File: src/rtl/ram_arbiter_pkg.sv
// Shared types and constants for the program/data RAM arbiter.
package mem_arb_pkg;
    typedef enum logic [1:0] {
        ST_IDLE   = 2'd0,
        ST_ACCESS = 2'd1,
        ST_WAIT   = 2'd2
    } state_e;

    localparam logic OWN_CPU  = 1'b0;
    localparam logic OWN_HOST = 1'b1;

    localparam int DEF_AW = 8;
    localparam int DEF_DW = 8;
endpackage

File: src/rtl/ram_arbiter_if.sv
// Bundle of the CPU port, host port and RAM-side signals of the arbiter.
interface ram_arbiter_if
    import mem_arb_pkg::*;
    #(parameter int AW = DEF_AW, parameter int DW = DEF_DW) ();

    logic          cpu_req, host_req;
    logic          cpu_we, host_we;
    logic [AW-1:0] cpu_addr, host_addr;
    logic [DW-1:0] cpu_wdata, host_wdata;
    logic          cpu_gnt, host_gnt;
    logic          cpu_rvalid, host_rvalid;
    logic [DW-1:0] cpu_rdata, host_rdata;
    logic [AW-1:0] ram_addr;
    logic [DW-1:0] ram_data;
    logic          ram_rden, ram_wren;
    logic [DW-1:0] ram_q;
    logic          busy;

    modport slave (
        input  cpu_req, host_req, cpu_we, host_we, cpu_addr, host_addr,
               cpu_wdata, host_wdata, ram_q,
        output cpu_gnt, host_gnt, cpu_rvalid, host_rvalid, cpu_rdata, host_rdata,
               ram_addr, ram_data, ram_rden, ram_wren, busy
    );

    modport master (
        output cpu_req, host_req, cpu_we, host_we, cpu_addr, host_addr,
               cpu_wdata, host_wdata, ram_q,
        input  cpu_gnt, host_gnt, cpu_rvalid, host_rvalid, cpu_rdata, host_rdata,
               ram_addr, ram_data, ram_rden, ram_wren, busy
    );
endinterface

File: src/rtl/ram_arbiter_arb_pick.sv
// Combinational winner selector. ARB_ROUND_ROBIN_EN selects round-robin,
// otherwise the CPU has fixed priority.
module arb_pick
    import mem_arb_pkg::*;
(
    input  logic cpu_req,
    input  logic host_req,
    input  logic last_owner,
    output logic winner,
    output logic any
);
    assign any = cpu_req | host_req;

`ifdef ARB_ROUND_ROBIN_EN
    // On a tie the port that did not own the previous access wins.
    always_comb begin
        winner = OWN_CPU;
        if (cpu_req && host_req) winner = ~last_owner;
        else if (host_req)       winner = OWN_HOST;
    end
`else
    logic unused_last_owner;
    assign unused_last_owner = last_owner;
    assign winner = (cpu_req || !host_req) ? OWN_CPU : OWN_HOST;
`endif
endmodule

File: src/rtl/ram_arbiter.sv
// Two-port arbiter/sequencer for the single-port CPU RAM.
// ARB_ROUND_ROBIN_EN enables the last-owner flag and round-robin arbitration.
module ram_arbiter
    import mem_arb_pkg::*;
    #(parameter int AW = DEF_AW, parameter int DW = DEF_DW)
(
    input  logic           clk,
    input  logic           rst,
    ram_arbiter_if.slave   bus
);
    state_e        state_q, state_d;
    logic          own_q, own_d;
    logic [AW-1:0] ram_addr_q, ram_addr_d;
    logic [DW-1:0] ram_data_q, ram_data_d;
    logic          rden_q, rden_d, wren_q, wren_d;
    logic          cpu_gnt_q, cpu_gnt_d, host_gnt_q, host_gnt_d;
    logic          cpu_rvalid_q, cpu_rvalid_d, host_rvalid_q, host_rvalid_d;
    logic [DW-1:0] cpu_rdata_q, cpu_rdata_d, host_rdata_q, host_rdata_d;
    logic          winner, any, last_owner;

`ifdef ARB_ROUND_ROBIN_EN
    logic last_q, last_d;
    assign last_d     = (state_q == ST_IDLE && any) ? winner : last_q;
    assign last_owner = last_q;
`else
    assign last_owner = OWN_HOST;
`endif

    arb_pick u_pick (
        .cpu_req    (bus.cpu_req),
        .host_req   (bus.host_req),
        .last_owner (last_owner),
        .winner     (winner),
        .any        (any)
    );

    always_comb begin
        state_d       = state_q;
        own_d         = own_q;
        ram_addr_d    = ram_addr_q;
        ram_data_d    = ram_data_q;
        rden_d        = 1'b0;
        wren_d        = 1'b0;
        cpu_gnt_d     = 1'b0;
        host_gnt_d    = 1'b0;
        cpu_rvalid_d  = 1'b0;
        host_rvalid_d = 1'b0;
        cpu_rdata_d   = cpu_rdata_q;
        host_rdata_d  = host_rdata_q;
        case (state_q)
            ST_IDLE: begin
                // RAM strobes and gnt are set up here so they are registered in ACCESS
                if (any) begin
                    state_d = ST_ACCESS;
                    own_d   = winner;
                    if (winner == OWN_HOST) begin
                        ram_addr_d = bus.host_addr;
                        ram_data_d = bus.host_wdata;
                        wren_d     = bus.host_we;
                        host_gnt_d = 1'b1;
                    end else begin
                        ram_addr_d = bus.cpu_addr;
                        ram_data_d = bus.cpu_wdata;
                        wren_d     = bus.cpu_we;
                        cpu_gnt_d  = 1'b1;
                    end
                    rden_d = ~wren_d;
                end
            end
            ST_ACCESS: state_d = wren_q ? ST_IDLE : ST_WAIT;
            ST_WAIT: begin
                state_d = ST_IDLE;
                if (own_q == OWN_HOST) begin
                    host_rdata_d  = bus.ram_q;
                    host_rvalid_d = 1'b1;
                end else begin
                    cpu_rdata_d  = bus.ram_q;
                    cpu_rvalid_d = 1'b1;
                end
            end
            default: state_d = ST_IDLE;
        endcase
    end

    always_ff @(posedge clk or posedge rst) begin
        if (rst) begin
            state_q       <= ST_IDLE;
            own_q         <= OWN_HOST;
            ram_addr_q    <= '0;
            ram_data_q    <= '0;
            rden_q        <= 1'b0;
            wren_q        <= 1'b0;
            cpu_gnt_q     <= 1'b0;
            host_gnt_q    <= 1'b0;
            cpu_rvalid_q  <= 1'b0;
            host_rvalid_q <= 1'b0;
            cpu_rdata_q   <= '0;
            host_rdata_q  <= '0;
`ifdef ARB_ROUND_ROBIN_EN
            last_q        <= OWN_HOST;
`endif
        end else begin
            state_q       <= state_d;
            own_q         <= own_d;
            ram_addr_q    <= ram_addr_d;
            ram_data_q    <= ram_data_d;
            rden_q        <= rden_d;
            wren_q        <= wren_d;
            cpu_gnt_q     <= cpu_gnt_d;
            host_gnt_q    <= host_gnt_d;
            cpu_rvalid_q  <= cpu_rvalid_d;
            host_rvalid_q <= host_rvalid_d;
            cpu_rdata_q   <= cpu_rdata_d;
            host_rdata_q  <= host_rdata_d;
`ifdef ARB_ROUND_ROBIN_EN
            last_q        <= last_d;
`endif
        end
    end

    assign bus.cpu_gnt     = cpu_gnt_q;
    assign bus.host_gnt    = host_gnt_q;
    assign bus.cpu_rvalid  = cpu_rvalid_q;
    assign bus.host_rvalid = host_rvalid_q;
    assign bus.cpu_rdata   = cpu_rdata_q;
    assign bus.host_rdata  = host_rdata_q;
    assign bus.ram_addr    = ram_addr_q;
    assign bus.ram_data    = ram_data_q;
    assign bus.ram_rden    = rden_q;
    assign bus.ram_wren    = wren_q;
    assign bus.busy        = (state_q != ST_IDLE);
endmodule

File: src/flat_wrapper.sv
// flat-port wrapper written by rule: the top's interface ports become plain ports
module ram_arbiter_flat import mem_arb_pkg::*;
#(parameter int AW = DEF_AW, parameter int DW = DEF_DW)
  (clk, rst, bus_cpu_req, bus_host_req, bus_cpu_we, bus_host_we, bus_cpu_addr, bus_host_addr, bus_cpu_wdata, bus_host_wdata, bus_ram_q, bus_cpu_gnt, bus_host_gnt, bus_cpu_rvalid, bus_host_rvalid, bus_cpu_rdata, bus_host_rdata, bus_ram_addr, bus_ram_data, bus_ram_rden, bus_ram_wren, bus_busy);
  ram_arbiter_if #(.AW(AW), .DW(DW)) bus_i ();
  input  logic clk;
  input  logic rst;
  input wire logic [$bits(bus_i.cpu_req)-1:0] bus_cpu_req;
  input wire logic [$bits(bus_i.host_req)-1:0] bus_host_req;
  input wire logic [$bits(bus_i.cpu_we)-1:0] bus_cpu_we;
  input wire logic [$bits(bus_i.host_we)-1:0] bus_host_we;
  input wire logic [$bits(bus_i.cpu_addr)-1:0] bus_cpu_addr;
  input wire logic [$bits(bus_i.host_addr)-1:0] bus_host_addr;
  input wire logic [$bits(bus_i.cpu_wdata)-1:0] bus_cpu_wdata;
  input wire logic [$bits(bus_i.host_wdata)-1:0] bus_host_wdata;
  input wire logic [$bits(bus_i.ram_q)-1:0] bus_ram_q;
  output wire logic [$bits(bus_i.cpu_gnt)-1:0] bus_cpu_gnt;
  output wire logic [$bits(bus_i.host_gnt)-1:0] bus_host_gnt;
  output wire logic [$bits(bus_i.cpu_rvalid)-1:0] bus_cpu_rvalid;
  output wire logic [$bits(bus_i.host_rvalid)-1:0] bus_host_rvalid;
  output wire logic [$bits(bus_i.cpu_rdata)-1:0] bus_cpu_rdata;
  output wire logic [$bits(bus_i.host_rdata)-1:0] bus_host_rdata;
  output wire logic [$bits(bus_i.ram_addr)-1:0] bus_ram_addr;
  output wire logic [$bits(bus_i.ram_data)-1:0] bus_ram_data;
  output wire logic [$bits(bus_i.ram_rden)-1:0] bus_ram_rden;
  output wire logic [$bits(bus_i.ram_wren)-1:0] bus_ram_wren;
  output wire logic [$bits(bus_i.busy)-1:0] bus_busy;
  assign bus_i.cpu_req = bus_cpu_req;
  assign bus_i.host_req = bus_host_req;
  assign bus_i.cpu_we = bus_cpu_we;
  assign bus_i.host_we = bus_host_we;
  assign bus_i.cpu_addr = bus_cpu_addr;
  assign bus_i.host_addr = bus_host_addr;
  assign bus_i.cpu_wdata = bus_cpu_wdata;
  assign bus_i.host_wdata = bus_host_wdata;
  assign bus_i.ram_q = bus_ram_q;
  assign bus_cpu_gnt = bus_i.cpu_gnt;
  assign bus_host_gnt = bus_i.host_gnt;
  assign bus_cpu_rvalid = bus_i.cpu_rvalid;
  assign bus_host_rvalid = bus_i.host_rvalid;
  assign bus_cpu_rdata = bus_i.cpu_rdata;
  assign bus_host_rdata = bus_i.host_rdata;
  assign bus_ram_addr = bus_i.ram_addr;
  assign bus_ram_data = bus_i.ram_data;
  assign bus_ram_rden = bus_i.ram_rden;
  assign bus_ram_wren = bus_i.ram_wren;
  assign bus_busy = bus_i.busy;
  ram_arbiter #(.AW(AW), .DW(DW)) u_core (.clk(clk), .rst(rst), .bus(bus_i));
endmodule
File: config.mk
export PLATFORM = asap7
export DESIGN_NAME = ram_arbiter_flat
export DESIGN_NICKNAME = d
export VERILOG_FILES = /design/src/rtl/ram_arbiter_pkg.sv /design/src/rtl/ram_arbiter_if.sv /design/src/rtl/ram_arbiter_arb_pick.sv /design/src/rtl/ram_arbiter.sv /design/src/flat_wrapper.sv
export SDC_FILE = /design/constraint.sdc
export NUM_CORES = 1
export LEC_CHECK = 0
export ABC_AREA = 1
export BUFFER_PORTS_ARGS = -buffer_cell BUFx3_ASAP7_75t_R
export CORE_MARGIN = 1
export CORE_UTILIZATION = 27
export CORNER = WC
export CTS_BUF_LIST = BUFx16f_ASAP7_75t_R
export DETAILED_ROUTE_END_ITERATION = 7
export MAX_ROUTING_LAYER = M5
export PLACE_DENSITY_LB_ADDON = 0.25
export SETUP_SLACK_MARGIN = 20.0
export SLEW_MARGIN = 20
export SYNTH_ARGS = -nofsm -noshare
export SYNTH_HDL_FRONTEND = slang
export SYNTH_HIERARCHICAL = 1
export SYNTH_MINIMUM_KEEP_SIZE = 0
export SYNTH_SLANG_ARGS = --single-unit
export TNS_END_PERCENT = 30
File: constraint.sdc
# times in ps, capacitances in fF
create_clock -name clk -period 390 [get_ports clk]
set_clock_uncertainty 20 [all_clocks]
set_input_delay 58.5 -clock clk [delete_from_list [all_inputs] [get_ports clk]]
set_output_delay 58.5 -clock clk [all_outputs]
set_load 10 [all_outputs]
After elaboration in Yosys (flattened, before gate mapping)
Index checks and enable logic that the tools add are counted.

storage, ports and cells
  register bits = 41
  bits of input ports = 46

cells by class
  equality and inequality tests = 3
  muxes and demuxes = 22
  bitwise gates (word level) = 3
  reductions and logical operators = 7

operator list
  kind                number
  $mux 1              17
  $mux 8              2
  $reduce_and 2->1    3
  $mux 2              2
  $pmux 2 s2          1
  $eq 2x1->1 const B  1
  $eq 2x2->1 const B  1
  $logic_not 2->1     1
  $ne 2x1->1 const B  1
  $not 1->1           2
  $reduce_bool 2->1   1
  $logic_not 1->1     1
  $logic_or 1x1->1    1
  $or 1x1->1          1

Longest topological paths before layout
  word-level depth = 8
  depth in mapped cells = 7

Modules after synthesis
Netlist, hierarchy kept.

by module, submodules not included
  module       times used  cells an instance  area each (µm²)
  ram_arbiter  1           260                35.123
  arb_pick     1           4                  0.408

Worst setup path before layout
OpenSTA, ideal clock, no wires.

  kind = register to register
  from = reg u_core.state_q[0]
  to = reg u_core.ram_addr_q[0], in the netlist u_core/bus.ram_addr[0]
  setup time = 36.6 ps
  arrival = 327.0 ps
  data required time = 333.4 ps
  path slack = 6.4 ps
  stages on the path, launching flop included = 5
  path through = DFFASRHQNx1 NAND2x2 BUFx2 OAI21x1 OAI21x1

on the way
  longest elaborated chain between the ends = 2

ends and longest elaborated chain
  what                        line                text
  start: declaration          ram_arbiter.sv:11   state_e state_q, state_d;
  start signal: assignment    ram_arbiter.sv:103  state_q <= state_d;
  $logic_not 2->1             ram_arbiter.sv:50   case (state_q)
  $reduce_and 2->1 (no line)  --
  end signal: assignment      ram_arbiter.sv:105  ram_addr_q <= ram_addr_d;
  end: declaration            ram_arbiter.sv:13   logic [AW-1:0] ram_addr_q, ram_addr_d;

No other way between the ends.
A chain may end at the register's enable or synchronous reset.

Worst setup path in the final report
  from = reg u_core.state_q[1]
  to = reg u_core.ram_addr_q[5], in the netlist u_core/bus.ram_addr[5]

Same word-level chain as after synthesis.

==> results.yml <==
setup_path:
  path_cells: "NAND2x2 > BUFx2 > NOR2x2 > INVx6 > OAI21x1"
  cp-endpoint: "u_core/bus.ram_addr[5]"
  r2r-start: "u_core/state_q[1]"
  cp-startpoint: "u_core/state_q[1]"
  arrival_ps: 354
  critPathMaxStageDelay_ps: 117
  cp-start-kind: "register"
  r2r-end: "u_core/bus.ram_addr[5]"
  cp_max_fo: 18
  path_buf_inv: 2
  r2r_cells: 5
  timing_worst_setup_path_type: "register to register"
  critical_path_required_ps: 391
  r2r_slack_ps: 37
  setup.worst_path.end_class: "register"
  slowest_stage: "DFFASRHQNx1"
  path_depth: 5
  path_delay_family: "flip-flops"
power:
  vdd_drop_max_mv: 3.26
  powerDensity_nw_per_um2: 15200
  leakage_nw: 452
clock_network:
  clockBufferDepth: 2
  clk_latency_ps: 55
  numCtsBuffers: 5
  clkSinkCount: 41
  cts_tree: "built"
  ctsHtreeMaxLevel: 2
  cts.clk_slew.worst_paths_ps: 15
  cts_root_buf: "BUFx16f"
sta:
  timing.fmax_mhz: 2840
  setup_viol: 0
  finalCritPeriodShare_pct: 90.4
  fin_crit_ps: 353
  worst_slew_pin_slew_ps: 172
  rsz0062_at_grt: "true"
  relSlewSlack_pct: 46.2
  tns_ps: 0
  hold_viol_final: 0
  drv_slew: 0
global_routing:
  grt_max_degree: 25
  grt_pass1_wl_um: 1120
  grt_pass1_vias: 2461
  grtUsageTotal_pct: 6.30
  grt_overflow: 0
detailed_routing:
  vias: 2379
  via_per_inst: 4.98
  wirelength_um: 674
  wire_per_inst_um: 1.41
  detail-route-antenna-nets: 0
  drc: 0
  drtIter0Drc: 13
  drtPass1Iterations: 2
run_status:
  status: "complete, no violations"
cells_and_area:
  multi_input_area_um2: 15.7
  layout.area.seq_um2: 15.5
  drive_gt1_share_pct: 34.3
  fillers: 690
  final_cells: 478
  num_antenna_cells: 0
  nets: 440
  area_delta_synth_final_pct: 37.3
floorplanning:
  die_x_um: 13.5
  die-height_um: 13.5
  dieArea_um2: 181
  num_rows: 42
  boundaryPins: 85
  initial_core_util_pct: 27.5
  core_um2: 129
yosys:
  ys_top_cells_by_area: "DFFASRHQNx1 44%, OAI21x1 17%, NAND2x1 12%"
  synthDominantCellAreaShare_pct: 43.7
  synth_area_per_cell_um2: 0.135
  seq_area_frac_synth_pct: 43.7
  yosysWarnings: 34
  ys_ff_latch: 41
  yosysTopAreaCell: "DFFASRHQNx1"
  syn_area_um2: 35.5
  syn_inst: 264
  ys_types: 19
hold_path:
  hold_class: "input port to register"
  min_delay_path_depth: 3
place:
  place_hpwl_um: 531
  numPortBuffers: 84
  place_congestion: 0.539
  placed_cells: 466
run:
  maxCapViolCount: 0
## final cells by class
cell class	instances	area share (%)
multi-input combinational	145	32.3
tie	41	3.68
tap	84	5.02
clock inverter	2	0.269
sequential	41	31.9
inverter	64	6.07
clock buffer	5	3.29
timing repair buffer	96	17.5
## timing repair
item | in CTS | in global routing
resized for setup | 0 | 0
hold buffers | 0 | 0
setup buffers | 2 | 3
pin swaps | 1 | 1
endpoints found under the setup margin | 1 | 9
## worst min path at each step
| stage | start | slack [ps] | end |
|---|---|---|---|
| global placement | u_core/bus.ram_addr[0] | 75 | u_core/bus.ram_addr[0] |
| detailed placement | u_core/bus.ram_data[7] | 76 | u_core/bus.ram_data[7] |
| floorplan | bus_ram_q[0] | 50 | u_core/bus.cpu_rdata[0] |
| finish | bus_ram_q[5] | 19 | u_core/bus.host_rdata[5] |
| global route | bus_ram_q[5] | 19 | u_core/bus.host_rdata[5] |
| CTS | bus_ram_q[5] | 18 | u_core/bus.host_rdata[5] |
## power breakdown
part	internal (mW)	switching (mW)
Sequential	0.163	0.0160
Clock	0.0704	0.0377
Combinational	0.129	0.323
Total	0.362	0.377
## synthesized netlist by cell type
library cell	count
NAND3x1	16
INVx1	59
INVx6	1
NAND2x2	3
INVx2	3
OAI21x1	51
DFFASRHQNx1	41
BUFx2	8
AND3x1	1
AND2x2	3
BUFx12f	1
NAND2x1	49
BUFx6f	1
NOR2x2	4
BUFx3	3
INVx3	1
TIEHIx1	1
NOR2x1	2
OR2x2	16
## per-layer routing
metal  wire length [um]  global-route usage, %  vias up
M3                  328                   9.95      108
M2                  269                   10.1     1231
M6                    0                      -        0
M5                   27                   1.45        0
M7                    0                      -        -
M1                    -                      -      999
M4                   47                   2.10       41
## cells by family (layout without fill, tap and decap cells)
group,Yosys count,in the layout,synth area share (%)
buffers and inverters,77,167,11.8
flip-flops,41,41,43.7
other,1,41,0.123
AO/OA/AOI/OAI,51,51,16.7
AND/OR/NAND/NOR,94,94,27.6
## worst reg2reg max path, stage delays in order, from the launching register on
cell and delay (ps):
DFFASRHQNx1 117, NAND2x2 30, BUFx2 47, NOR2x2 34
INVx6 39, OAI21x1 33
## cells in the final DEF, fill, tap and decap left out, drive strengths merged
cell type,n
OAI21,51
TIEHI,41
AND2,3
NOR2,6
AND3,1
INV,66
OR2,16
NAND3,16
NAND2,52
DFFASRHQN,41
BUF,101
## metrics by stage
stage	utilization [%]	hold slack, ps	total power [mW]	instance area [um2]	worst slack (ps)
2_1_floorplan	-	49.6	0.545	37.3	31.1
3_3_place_gp	36.1	75.3	0.630	46.6	39.9
3_5_place_dp	36.1	76.0	0.633	46.6	34.6
4_1_cts	37.5	18.0	0.745	48.5	31.2
5_1_grt	37.8	18.6	0.767	48.8	19.5
6_report	37.8	19.0	0.740	48.8	37.4
## flip-flops by register name, summed over array words and instances, names as in the netlist
register                count
u_core/bus.host_rdata       8
u_core/bus.cpu_rdata        8
u_core/bus.host_rvalid      1
u_core/bus.cpu_gnt          1
u_core/bus.cpu_rvalid       1
u_core/bus.ram_wren         1
u_core/bus.ram_data         8
u_core/state_q              2
u_core/own_q                1
u_core/bus.ram_rden         1
u_core/bus.ram_addr         8
u_core/bus.host_gnt         1
No activity file was read; power rests on OpenSTA's default activity.
